[src/rtl/rename_recovery_ctrl.sv]
// Rename-state recovery sequencer: after a flush it walks the committed map into the
// speculative map, tracks which physical registers are live, then reloads the free list.
module rename_recovery_ctrl #(
   parameter int ARCH_REGS = 32,
   parameter int PHYS_REGS = 48,
   parameter int ARCH_W    = $clog2(ARCH_REGS),
   parameter int PHYS_W    = $clog2(PHYS_REGS)
) (
   input  logic                 clk,
   input  logic                 reset,
   input  logic                 flush_req,
   input  logic                 cmt_update,
   output logic [ARCH_W-1:0]    cmt_rd_arch,
   input  logic [PHYS_W-1:0]    cmt_rd_phys,
   output logic                 map_wr_en,
   output logic [ARCH_W-1:0]    map_wr_arch,
   output logic [PHYS_W-1:0]    map_wr_phys,
   output logic                 fl_load,
   output logic [PHYS_REGS-1:0] fl_free_mask,
   output logic                 rename_stall,
   output logic                 recover_done,
   output logic                 map_err
);

   typedef enum logic [1:0] {
      S_IDLE,
      S_WALK,
      S_LOAD
   } state_t;

   localparam logic [ARCH_W-1:0]    IDX_FIRST  = ARCH_W'(1);
   localparam logic [ARCH_W-1:0]    IDX_LAST   = ARCH_W'(ARCH_REGS - 1);
   localparam logic [PHYS_REGS-1:0] INUSE_INIT = PHYS_REGS'(1);
   localparam logic [PHYS_W:0]      PHYS_LIM   = (PHYS_W + 1)'(PHYS_REGS);

   state_t                 state_q, state_d;
   logic [ARCH_W-1:0]      idx_q, idx_d;
   logic [PHYS_REGS-1:0]   inuse_q, inuse_d;
   logic                   map_err_q, map_err_d;
   logic                   restart;
   logic                   phys_ok;

   // Any flush or committed-map change invalidates the partially built state.
   assign restart = flush_req | cmt_update;
   assign phys_ok = ({1'b0, cmt_rd_phys} < PHYS_LIM);

   always_ff @(posedge clk or posedge reset) begin
      if (reset) begin
         state_q   <= S_IDLE;
         idx_q     <= IDX_FIRST;
         inuse_q   <= INUSE_INIT;
         map_err_q <= 1'b0;
      end else begin
         state_q   <= state_d;
         idx_q     <= idx_d;
         inuse_q   <= inuse_d;
         map_err_q <= map_err_d;
      end
   end

   always_comb begin
      state_d      = state_q;
      idx_d        = idx_q;
      inuse_d      = inuse_q;
      map_err_d    = map_err_q;
      cmt_rd_arch  = '0;
      map_wr_en    = 1'b0;
      map_wr_arch  = '0;
      map_wr_phys  = '0;
      fl_load      = 1'b0;
      fl_free_mask = '0;
      recover_done = 1'b0;

      case (state_q)
         S_IDLE: begin
            if (flush_req) begin
               state_d = S_WALK;
               idx_d   = IDX_FIRST;
               inuse_d = INUSE_INIT;
            end
         end
         S_WALK: begin
            cmt_rd_arch = idx_q;
            map_wr_en   = 1'b1;
            map_wr_arch = idx_q;
            map_wr_phys = cmt_rd_phys;
            if (phys_ok) begin
               inuse_d[cmt_rd_phys] = 1'b1;
            end else begin
               map_err_d = 1'b1;
            end
            // Restart wins over the terminal step; this cycle's write is redone later.
            if (restart) begin
               idx_d   = IDX_FIRST;
               inuse_d = INUSE_INIT;
            end else if (idx_q == IDX_LAST) begin
               state_d = S_LOAD;
               idx_d   = IDX_FIRST;
            end else begin
               idx_d = idx_q + IDX_FIRST;
            end
         end
         S_LOAD: begin
            if (restart) begin
               state_d = S_WALK;
               idx_d   = IDX_FIRST;
               inuse_d = INUSE_INIT;
            end else begin
               fl_load      = 1'b1;
               fl_free_mask = ~inuse_q;
               recover_done = 1'b1;
               state_d      = S_IDLE;
            end
         end
         default: begin
            state_d = S_IDLE;
         end
      endcase
   end

   assign rename_stall = flush_req | (state_q != S_IDLE);
   assign map_err      = map_err_q;

endmodule

[config.mk]
export PLATFORM = asap7
export DESIGN_NAME = rename_recovery_ctrl
export DESIGN_NICKNAME = d
export VERILOG_FILES = /design/src/rtl/rename_recovery_ctrl.sv
export SDC_FILE = /design/constraint.sdc
export NUM_CORES = 1
export LEC_CHECK = 0
export BUFFER_PORTS_ARGS = -buffer_cell BUFx3_ASAP7_75t_R
export CAP_MARGIN = 10
export CORE_UTILIZATION = 51
export CORNER = WC
export CTS_BUF_LIST = BUFx4_ASAP7_75t_R
export DETAILED_ROUTE_END_ITERATION = 10
export PLACE_DENSITY_LB_ADDON = 0.2
export SETUP_SLACK_MARGIN = 2.0
export SLEW_MARGIN = 20
export SYNTH_ARGS = -nofsm -noshare
export SYNTH_HDL_FRONTEND = slang
export SYNTH_SLANG_ARGS = --single-unit
[constraint.sdc]
# times in ps, capacitances in fF
create_clock -name clk -period 405 [get_ports clk]
set_input_delay 81 -clock clk [delete_from_list [all_inputs] [get_ports clk]]
set_output_delay 81 -clock clk [all_outputs]
set_load 1 [all_outputs]
# [Yosys cells after proc, flatten, opt, wreduce, memory -nomap -nowiden]
# Index checks and enable logic that the tools add are counted.
# W data, S select, Z words.
[op_classes] add_sub_neg=1 multipliers=0 n_div=0 order_cmp=3 eq_ne=8 n_shift=0 muxes=24 bitwise_logic=5 n_reduce_logical=8
[op_table] cell="$mux W48" count=6
[op_table] cell="$pmux W48 S3" count=1
[op_table] cell="$not A48 Y48" count=1
[op_table] cell="$or A48 B48 Y48" count=1
[op_table] cell="$mux W5" count=5
[op_table] cell="$pmux W5 S3" count=1
[op_table] cell="$ne A2 B2 Y1 const B" count=4
[op_table] cell="$lt A6 B7 Y1 const B" count=1
[op_table] cell="$demux W1 S6" count=1
[op_table] cell="$ge A6 B1 Y1 const B" count=1
[op_table] cell="$lt A6 B6 Y1 const B" count=1
[op_table] cell="$mux W2" count=3
[op_table] cell="$mux W6" count=1
[op_table] cell="$pmux W2 S3" count=1
[op_table] cell="$reduce_and A3 Y1" count=2
[op_table] cell="$add A5 B1 Y5 const B" count=1
[op_table] cell="$eq A5 B5 Y1 const B" count=1
[op_table] cell="$mux W1" count=5
[op_table] cell="$reduce_and A4 Y1" count=1
[op_table] cell="$ne A3 B3 Y1 const B" count=1
[op_table] cell="$reduce_bool A3 Y1" count=1
[op_table] cell="$eq A2 B1 Y1 const B" count=1
[op_table] cell="$eq A2 B2 Y1 const B" count=1
[op_table] cell="$logic_not A2 Y1" count=1
[op_table] cell="other kinds (5)" count=6
[word_totals] ff_bits=56 latch_bits=0 mem_bits_rw=0 romBits=0 inputBits=10 wordCells=53 memories=0

# [Logic depth before layout (Yosys ltp)]
# Gate-level depths: netlist of run 1.
[depth] word_depth=8 mapped_depth=7

# [Worst setup path before layout of run 1]
# No wires, ideal clock.
[synth_path] path_kind="reg-to-output" startpoint="register state_q[1]" endpoint="output port fl_free_mask[14]" arrival_time_ps=337.6 setup_slack_ps=-13.6 path_stages_with_launch=7 path_buffers=3 path_cell_list="DFFASRHQNx1 BUFx6f INVx1 AND4x1 BUFx2 BUFx2 AND2x2"
[synth_between] elab_chain_len=2
[synth_lines] item="from (decl)" line="36" rtl="state_t state_q, state_d;"
[synth_lines] item="from (signal assigned)" line="54" rtl="state_q <= state_d;"
[synth_lines] item="$eq A2 B2 Y1" line="74" rtl="case (state_q)"
[synth_lines] item="$mux W48" line="74"
[synth_lines] item="to (decl)" line="19" rtl="output logic [PHYS_REGS-1:0] fl_free_mask,"
# No other way between the ends.

# [Worst setup path after layout of run 1]
[layout_path] startpoint="register state_q[1]" endpoint="output port fl_free_mask[7]"
# Same word-level chain as after synthesis.

==> metrics.md, run 1 <==
| Metric | Value |
|---|---|
| Antenna diode count | 0 |
| Clock-pin slew on the worst setup and hold paths | 47 ps |
| DRT Wirelength | 952 um |
| Boundary Pins | 79 |
| Placement Cell Area | 52.27 um^2 |
| Yosys reg bits | 56 |
| Critical R2R Capture | inuse_q[13] |
| Reg2Reg Depth | 6 |
| Cts bufs inserted | 5 |
| Switching share of total power | 35.70% |
| Max Cap Viol | 0 |
| Switching power | 59.49 uW |
| Dominant cells by area after synthesis | DFFASRHQNx1 (49%), OAI22x1 (16%), AND2x2 (10%) |
| Place WS | -15.90 ps |
| Crit path to | fl_free_mask[7] |
| Share of cells above drive strength 1 | 47.17% |
| Hold/Removal Path Class | input pin to asynchronous set/reset pin |
| Clock root cell | BUFx4 |
| Bufs on Longest Clock Path | 2 |
| Pwr per Cell Area | 2961 mW/mm^2 |
| Synth cell types | 25 |
| DRC violation total after the first TritonRoute iteration | 54 |
| Post-Place Cells | 449 |
| Mapped Cells | 274 |
| Least-Margin Pin Slew | 142.8 ps |
| Non-filler cells, final | 473 |
| F_max | 2074 MHz |
| Period utilisation layout | 119.1% |
| Fin area | 56.26 um^2 |
| Synth async-reset ratio | 100.0% |
| CTS Sinks | 56 |
| Gpl congestion | 0.5275 |
| Syn Std Cell Area | 43.24 um^2 |
| FF-to-FF setup slack | -21 ps |
| Final #Nets | 416 |
| Largest net degree at the start of global routing | 32 |
| DIE AREA | 125.6 um^2 |
| Setup violations, final | 110 |
| Final HPWL DP | 673.2 um |
| Core Area | 81.79 um^2 |
| RR Startpoint | state_q[0] |
| Crit path launch | state_q[1] |
| Clock Power Share | 38.7% |
| Die H | 11.21 um |
| DRC | 0 |
| First-pass DRT Iterations | 4 |
| RSZ-0062 raised after global routing | true |
| Core Util, Final | 68.79% |
| Element type at the critical path start | register |
| Slew margin rel. | 55.36% |
| Critical Path End Type | output pin |
| Comb pwr share | 16.8% |
| Port Buf Inserts | 78 |
| Hold Vio Cnt, Final | 0 |
| Leading area contributor after synthesis | DFFASRHQNx1 |
| Yosys top cell area share | 49.09% |
| Die width | 11.21 um |
| Worst setup path category | register to output pin |
| Setup Skew | 6.651 ps |
| Top FF cell, synth | DFFASRHQNx1 |
| Critical Path AT | 401 ps |
| Clock Latency Late Sink | 86 ps |
| Status | complete, but fails checks |
| Fin worst setup slack | -77.23 ps |
| Failing checks | setup timing |
| Total GRT Usage | 9.188% |
| First-pass GRT wire length | 1468 um |
| Internal power | 106.4 uW |
| Post-DRT Antenna Nets | 0 |
| Starting density of the core | 52.87% |
| Yosys warns | 1 |
| Seq/Total Area, Yosys | 49.09% |
| Flop pwr share | 44.5% |
| Site Rows | 33 |
| Vias | 3199 |
| Maximum fanout along the worst path | 18 |
| Total grt overflow | 0 |
| Tmin final | 482.2 ps |
| Vias per cell | 6.763 |
| Vias in the first global route | 2934 |
| Synthesized area per cell | 0.1578 um^2 |
| CP required | 324 ps |
| Max-slew violations | 0 |
| Wire length per cell | 2.013 um |
| Synthesis-to-layout area growth | 30.11% |
| CTS H-tree depth | 2 |
| CTS tree | done |
| Leak | 776.3 nW |
| Max VDD drop | 0.001351 V |
synth_stat cells (2+ instances only):
master,n
AND2x2,50
AND3x1,13
AO21x1,4
AO31x2,2
BUFx2,24
BUFx3,2
BUFx4f,3
BUFx6f,8
DFFASRHQNx1,56
INVx1,20
NAND2x1,4
NOR2x1,2
OA211x2,2
OAI21x1,3
OAI22x1,47
OR2x2,4
OR3x1,10
OR4x1,13
sequential cells by signal, indices dropped and copies added (netlist names):
signal   cells
inuse_q     48
idx_q        5
state_q      2
map_err      1
placed cells by master, fill, tap and decap left out:
master       instances
BUFx3               83
DFFASRHQNx1         56
TIEHIx1             56
AND2x2              50
OAI22x1             47
INVx1               18
BUFx6f              15
AND3x1              13
OR4x1                7
OR3x1                6
OR4x2                6
BUFx4                6
BUFx2                5
OR3x2                4
AO21x1               4
OAI21x1              3
NAND2x2              2
OA21x2               2
OA211x2              2
NAND2x1              2
OR2x6                2
INVx3                2
OR2x2                2
AO31x2               2
BUFx12f              2
OA22x2               1
NOR2x2               1
AO211x2              1
AND5x1               1
OR5x1                1
AND4x2               1
NOR2x1               1
INVx5                1
INVx4                1
BUFx16f              1
cells by family after synthesis:
| family | Yosys count | synth area share (%) |
|---|---|---|
| DFF | 56 | 49.09 |
| other | 1 | 0.1011 |
| buffers and inverters | 57 | 9.980 |
| AOI/OAI and AO/OA | 61 | 20.20 |
| and+or+nand+nor | 99 | 20.63 |
area by class of cell:
class | count | area, um^2
Clock buffer | 6 | 0.6124
Clock inverter | 2 | 0.1895
Fill cell | 468 | 25.53
Inverter | 20 | 0.9331
Multi-Input combinational cell | 161 | 18.27
Sequential cell | 56 | 21.23
Tap cell | 66 | 1.925
Tie cell | 56 | 2.449
Timing Repair Buffer | 106 | 10.66
per-stage QoR:
stage / power, mW / hold WS (ps) / TNS (ps)
6_report: 0.1666 / 17.11 / -4837
5_1_grt: 0.1714 / 18.33 / -5703
4_1_cts: 0.1663 / 17.68 / -4775
3_5_place_dp: 0.1012 / 82.33 / -629.2
3_3_place_gp: 0.1009 / 81.94 / -197.7
2_1_floorplan: 0.09580 / 78.47 / 0
power by group through the flow:
stage / combinational [mW] / sequential (mW) / clock (mW)
after global routing: 0.0292 / 0.0743 / 0.0680
final: 0.0279 / 0.0742 / 0.0645
after global placement: 0.0241 / 0.0768 / 0
after CTS: 0.0274 / 0.0742 / 0.0647
after floorplan: 0.0192 / 0.0766 / 0
after detailed placement: 0.0244 / 0.0768 / 0
worst max-delay path, cell delays in order (launching register included):
cell and delay, ps:
DFFASRHQNx1 105, INVx1 30, AND4x2 73, BUFx6f 45, AND2x2 35, BUFx3 25
worst min-delay path by stage:
| stage | slack, ps | from | endpoint |
|---|---|---|---|
| 2_1_floorplan | 78 | inuse_q[33] | inuse_q[33] |
| 3_3_place_gp | 82 | inuse_q[21] | inuse_q[21] |
| 3_5_place_dp | 82 | inuse_q[20] | inuse_q[20] |
| 4_1_cts | 18 | reset | inuse_q[41] |
| 5_1_grt | 18 | reset | inuse_q[41] |
| 6_report | 17 | reset | inuse_q[34] |
what timing repair did:
item | 4_1_cts | 5_1_grt
pin swaps | 26 | 22
hold buffers | 0 | 0
cloned | 3 | 0
setup endpoints to repair | 103 | 120
resized for setup | 44 | 11
setup buffers | 13 | 2
metal layers:
| metal | vias up | GRT usage [%] | wire, um |
|---|---|---|---|
| M1 | 1144 | - | - |
| M2 | 1792 | 19.98 | 323 |
| M3 | 221 | 18.95 | 481 |
| M4 | 42 | 3.002 | 108 |
| M5 | 0 | 3.050 | 39 |
| M6 | 0 | 0 | 0 |
| M7 | - | 0 | 0 |
(Power assumes the default switching activity.)
==> inputs of run 2 (changes only) <==
--- a/config.mk
+++ b/config.mk
@@ -7,6 +7,7 @@
 export LEC_CHECK = 0
 export BUFFER_PORTS_ARGS = -buffer_cell BUFx3_ASAP7_75t_R
 export CAP_MARGIN = 10
+export CORE_ASPECT_RATIO = 1.25
 export CORE_UTILIZATION = 51
 export CORNER = WC
 export CTS_BUF_LIST = BUFx4_ASAP7_75t_R
==> run 2 against run 1 <==
  * The flow still finishes with violations (setup timing)
  * Maximum frequency is 3.3% higher
  * First-iteration DRC count is 63% higher
  * Sequential power hardly changed
  * Final area is 1.9% lower
  * Routed wire length is 2.3% lower
  * Combinational power is 7.2% lower
  * Sequential cell count stayed put
  * Largest cell class unchanged
  * Largest power group unchanged
==> metrics.md, run 2 (synthesized netlist as in run 1, its figures left out) <==
| Metric | Value |
|---|---|
| Status | complete, but fails checks |
| Failing checks | setup timing |
| Least-Margin Pin Slew | 167.9 ps (+25.02 ps) |
| Setup violations, final | 116 (+5.5%) |
| CTS Sinks | 56 (unchanged) |
| Top Registers | inuse_q x48, idx_q x5, state_q x2 |
| Pwr per Cell Area | 2926 mW/mm^2 (-1.2%) |
| Leak | 735.8 nW (-5.2%) |
| Antenna diode count | 0 (unchanged) |
| Final HPWL DP | 691.2 um (+2.7%) |
| Period utilisation layout | 115.3% (-3.8 points) |
| Final #Nets | 412 (-0.96%) |
| Placement Cell Area | 52.75 um^2 (+0.92%) |
| Maximum fanout along the worst path | 35 (+17) |
| Synthesis-to-layout area growth | 27.68% |
| Vias in the first global route | 2870 (-2.2%) |
| Reg2Reg Depth | 7 (+1) |
| Cts bufs inserted | 5 (unchanged) |
| Element type at the critical path start | register |
| DRC | 0 (unchanged) |
| Die width | 10.24 um (-8.7%) |
| CP required | 324 ps (about the same) |
| Non-filler cells, final | 477 (+0.85%) |
| Largest register FFs | 48 (unchanged) |
| Setup Skew | 6.236 ps (-0.4151 ps) |
| DRT Wirelength | 930 um (-2.3%) |
| Bufs on Longest Clock Path | 2 (unchanged) |
| Max-slew violations | 0 (unchanged) |
| Slew margin rel. | 47.54% (-7.8 points) |
| Fin area | 55.21 um^2 (-1.9%) |
| CTS H-tree depth | 2 (unchanged) |
| Share of cells above drive strength 1 | 45.91% (-1.3 points) |
| Vias | 3149 (-1.6%) |
| Post-Place Cells | 458 (+2.0%) |
| Wire length per cell | 1.950 um (-3.1%) |
| Design Power | 161.5 uW (-3.1%) |
| Max VDD drop | 0.001515 V (+12%) |
| Starting density of the core | 52.74% (-0.13 points) |
| Most common cell after layout, fill and taps aside | BUFx3 |
| Worst setup path category | register to output pin |
| Boundary Pins | 79 (unchanged) |
| Gpl congestion | 0.5690 (+7.9%) |
| Port Buf Inserts | 78 (unchanged) |
| M3 Usage GRT | 19.79% (+0.84 points) |
| Total GRT Usage | 9.256% (+0.068 points) |
| Clock-pin slew on the worst setup and hold paths | 46 ps (about the same) |
| Core Area | 82.00 um^2 (+0.25%) |
| F_max | 2141 MHz (+3.3%) |
| DIE AREA | 125.9 um^2 (+0.19%) |
| First-pass DRT Iterations | 3 (-1) |
| Total grt overflow | 0 (unchanged) |
| Hold Vio Cnt, Final | 0 (unchanged) |
| Quantity of hold-fixing buffers added after cts | 0 (unchanged) |
| Tmin final | 467.0 ps (-15.22 ps) |
| Critical Path AT | 386 ps (-15 ps) |
| Most frequent cells in the layout | BUFx3 (82), DFFASRHQNx1 (56), TIEHIx1 (56), AND2x2 (49), OAI22x1 (47) |
| Global Route M4 Usage | 3.704% (+0.70 points) |
| FF-to-FF setup slack | -36 ps (-14 ps) |
| Largest net degree at the start of global routing | 41 (+28%) |
| DRC violation total after the first TritonRoute iteration | 88 (+63%) |
| Critical Path End Type | output pin |
| Die H | 12.30 um (+9.7%) |
| Site Rows | 37 (+12%) |
| Clock Latency Late Sink | 86 ps (about the same) |
| M2 Use GR | 19.54% (-0.44 points) |
| Clock root cell | BUFx4 |
| Fin worst setup slack | -62.01 ps (+15.22 ps) |
| Hold_ws | 19.12 ps (+2.014 ps) |
| Hold/Removal Path Class | input pin to asynchronous set/reset pin |
| CTS tree | done |
| First-pass GRT wire length | 1474 um (+0.41%) |
| Post-DRT Antenna Nets | 0 (unchanged) |
| Vias per cell | 6.602 (-2.4%) |
| Top Usage Layer GRT | M3 |
| RSZ-0062 raised after global routing | true |
| Critical R2R Capture | inuse_q[18] |
| Biggest register | inuse_q |
| Max Cap Viol | 0 (unchanged) |
| RR Startpoint | state_q[1] |
-- run 2: cell count changes in the layout (fill, tap and decap cells not counted), sizes merged --
cell and delta:
BUF -4
-- run 2: metal layers --
metal  share of wire [%]  vias to the layer above  wire (um)
M1                     -                     1136          -
M2                    33                     1759        305
M3                    53                      221        489
M4                    12                       33        108
M5                   2.8                        0         26
M6                     0                        0          0
M7                     0                        -          0
-- run 2: layout make-up --
| type | instances | area, um^2 |
|---|---|---|
| Clock buffer | 6 | 0.6124 |
| Clock inverter | 2 | 0.1312 |
| Fill cell | 444 | 26.78 |
| Inverter | 20 | 0.9185 |
| Multi-Input combinational cell | 161 | 18.24 |
| Sequential cell | 56 | 21.23 |
| Tap cell | 74 | 2.158 |
| Tie cell | 56 | 2.449 |
| Timing Repair Buffer | 102 | 9.477 |
-- run 2: report_power, final --
group          switching (mW)  internal, mW
logic                  0.0171       0.00826
clock network          0.0389        0.0224
registers            0.000936        0.0732
total                  0.0569         0.104
-- run 2: how the worst max path moves through the flow --
stage / startpoint / end / slack (ps) / cells past startpoint
after floorplan: state_q[1] / fl_free_mask[14] / 6 / 6
after global placement: state_q[1] / inuse_q[36] / -6 / 5
after detailed placement: state_q[1] / inuse_q[36] / -11 / 5
after CTS: state_q[1] / fl_free_mask[40] / -63 / 5
after global routing: state_q[1] / fl_free_mask[40] / -76 / 5
final: state_q[1] / fl_free_mask[40] / -62 / 5
-- run 2: worst max-delay path, cell delays in order, from the launching register on --
cell and delay (ps):
DFFASRHQNx1 99, INVx1 25, AND4x2 68, BUFx12f 42, AND2x2 37, BUFx3 25
-- run 2: repair_timing --
item                                    4_1_cts  5_1_grt
pin swaps                                    21        6
resized for setup                            23        5
endpoints found under the setup margin      115      120
setup buffers                                 8        1
cloned                                        2        0
-- run 2: stage by stage --
stage	setup WS, ps	util, %	setup TNS (ps)
final	-62.01	67.34	-4488
after global routing	-75.87	67.34	-5864
after CTS	-62.68	66.96	-4464
after detailed placement	-11.44	64.33	-331.3
after global placement	-6.499	64.33	-39.35
after floorplan	6.353	-	0
==> inputs of run 3 (changes only) <==
--- a/config.mk
+++ b/config.mk
@@ -8,7 +8,7 @@
 export BUFFER_PORTS_ARGS = -buffer_cell BUFx3_ASAP7_75t_R
 export CAP_MARGIN = 10
 export CORE_ASPECT_RATIO = 1.25
-export CORE_UTILIZATION = 51
+export CORE_UTILIZATION = 40
 export CORNER = WC
 export CTS_BUF_LIST = BUFx4_ASAP7_75t_R
 export DETAILED_ROUTE_END_ITERATION = 10
==> run 3 against run 2 <==
  * Total power rose by 0.81%
  * Clock skew decreased by 0.94 ps
  * Sequential share of layout area fell by 0.96 points
  * Largest power group unchanged
  * Non-clock buffer count is 14 higher
  * Combinational power grew 4%
  * Clock-buffer cell count did not move
  * Routed wire length increased by 1.9%
  * The run still ends with setup timing unresolved
  * Die area grew 22%
  * Worst hold slack worse by 11 ps
  * First-iteration DRC count increased by 16%
==> metrics.md, run 3 (synthesized netlist as in run 1, its figures left out) <==
| Metric | Value |
|---|---|
| DRC violation total after the first TritonRoute iteration | 102 (+16%) |
| First-pass GRT wire length | 1507 um (+2.2%) |
| Multi-input gate area | 18.08 um^2 (-0.88%) |
| CP required | 324 ps (about the same) |
| TNS Setup | -4571 ps (-83.65 ps) |
| CTS tree | done |
| Port Buf Inserts | 78 (unchanged) |
| Core Area | 104.7 um^2 (+28%) |
| Die H | 13.62 um (+11%) |
| Vias in the first global route | 3050 (+6.3%) |
| Status | complete, but fails checks |
| Cts bufs inserted | 5 (unchanged) |
| Post-DRT Antenna Nets | 0 (unchanged) |
| Boundary Pins | 79 (unchanged) |
| Critical Path End Type | output pin |
| Bufs on Longest Clock Path | 2 (unchanged) |
| Tmin final | 476.7 ps (+9.734 ps) |
| Failing checks | setup timing |
| Gpl congestion | 0.5417 (-4.8%) |
| Fillers | 579 (+30%) |
| Least-Margin Pin Slew | 138.6 ps (-29.30 ps) |
| Most frequent cells in the layout | BUFx3 (90), DFFASRHQNx1 (56), TIEHIx1 (56), AND2x2 (50), OAI22x1 (47) |
| Quantity of hold-fixing buffers added after cts | 0 (unchanged) |
| Setup violations, final | 110 (-5.2%) |
| Biggest register | inuse_q |
| CTS Sinks | 56 (unchanged) |
| Clock-pin slew on the worst setup and hold paths | 43 ps (-3 ps) |
| Synthesis-to-layout area growth | 30.95% |
| Total grt overflow | 0 (unchanged) |
| Setup Skew | 5.298 ps (-0.9376 ps) |
| Element type at the critical path start | register |
| Top Registers | inuse_q x48, idx_q x5, state_q x2 |
| Max-slew violations | 0 (unchanged) |
| Antenna diode count | 0 (unchanged) |
| Largest register FFs | 48 (unchanged) |
| Clock root cell | BUFx4 |
| Final #Nets | 426 (+3.4%) |
| Slew margin rel. | 56.70% (+9.2 points) |
| DIE AREA | 153.9 um^2 (+22%) |
| Vias | 3141 (-0.25%) |
| Period utilisation layout | 117.7% (+2.4 points) |
| Final HPWL DP | 707.2 um (+2.3%) |
| Worst setup path category | register to output pin |
| Storage cell area | 21.23 um^2 (unchanged) |
| Most common cell after layout, fill and taps aside | BUFx3 |
| Maximum fanout along the worst path | 17 (-51%) |
| Pwr per Cell Area | 2876 mW/mm^2 (-1.7%) |
| DRT Wirelength | 948 um (+1.9%) |
| Hold/Removal Path Class | input pin to asynchronous set/reset pin |
| Fin worst setup slack | -71.74 ps (-9.734 ps) |
| Total GRT Usage | 7.756% (-1.5 points) |
| Place WS | -4.430 ps (+7.009 ps) |
| Clock Latency Late Sink | 86 ps (about the same) |
| DRC | 0 (unchanged) |
| Core Util, Final | 54.08% (-13 points) |
| Largest net degree at the start of global routing | 35 (-15%) |
| Share of cells above drive strength 1 | 47.48% (+1.6 points) |
| RSZ-0062 raised after global routing | true |
| Vias per cell | 6.269 (-5.0%) |
| Hold Vio Cnt, Final | 0 (unchanged) |
| F_max | 2098 MHz (-2.0%) |
| Die width | 11.30 um (+10%) |
| Leak | 763.2 nW (+3.7%) |
| Max Cap Viol | 0 (unchanged) |
| Max VDD drop | 0.001661 V (+9.7%) |
| First-pass DRT Iterations | 4 (+1) |
| CTS H-tree depth | 2 (unchanged) |
| Critical Path AT | 396 ps (+10 ps) |
| Starting density of the core | 41.30% (-11 points) |
| Site Rows | 42 (+14%) |
| Wire length per cell | 1.892 um (-2.9%) |
-- run 3: cell types whose count changed in the layout (fill, tap and decap cells not counted), sizes merged --
cell / change
BUF: +14
-- run 3: worst paths after layout --
kind / start / end / slack, ps / depth (start not counted)
setup / recovery: state_q[1] / fl_free_mask[4] / -72 / 5
hold / removal: reset / idx_q[3] / 8 / 2
setup reg to reg: state_q[1] / inuse_q[47] / -29 / 7
hold reg to reg: inuse_q[21] / inuse_q[21] / 81 / 1
max in group asynchronous: reset / inuse_q[3] / 283 / 3
min in group clk: cmt_rd_phys[5] / map_err / 27 / 2
-- run 3: report_power, final --
part           total, mW  switching [mW]  internal (mW)
Combinational     0.0269          0.0172        0.00908
Sequential        0.0743        0.000947         0.0732
Clock             0.0616          0.0392         0.0224
Total              0.163          0.0574          0.105
-- run 3: timing repair --
action                                  in CTS  in global routing
resized for setup                           31                  8
setup buffers                                6                  2
cloned                                       3                  1
pin swaps                                   12                  6
endpoints found under the setup margin      93                116
-- run 3: area by class of cell --
| cell class | instances | share of cell area (%) |
|---|---|---|
| multi-input cells | 161 | 31.93 |
| inverters | 20 | 1.648 |
| flip-flops and latches | 56 | 37.49 |
| tie cells | 56 | 4.325 |
| clock inverters | 2 | 0.2317 |
| well taps | 84 | 4.325 |
| clock buffers | 6 | 1.081 |
| repair buffers | 116 | 18.98 |
-- run 3: worst max-delay path, cell delays in order, from the launching register on --
cell and delay, ps:
DFFASRHQNx1 101, INVx1 26, AND4x2 75, BUFx6f 46, AND2x2 35, BUFx3 25
-- run 3: per-stage QoR --
stage | power (mW) | instance area, um^2 | instances | hold slack (ps)
after CTS | 0.1627 | 56.19 | 498 | 8.642
after global placement | 0.1020 | 53.89 | 481 | 81.72
after detailed placement | 0.1022 | 53.89 | 481 | 81.65
final | 0.1628 | 56.63 | 501 | 7.668
after global routing | 0.1693 | 56.63 | 501 | 5.766
after floorplan | 0.09580 | 45.69 | 329 | 78.47
-- run 3: layer usage --
layer	up-vias	track usage [%]	wire, um
M1	1164	-	-
M2	1775	16.72	340
M3	167	15.94	489
M4	35	3.093	88
M5	0	2.141	29
M6	0	0	0
M7	-	0	0
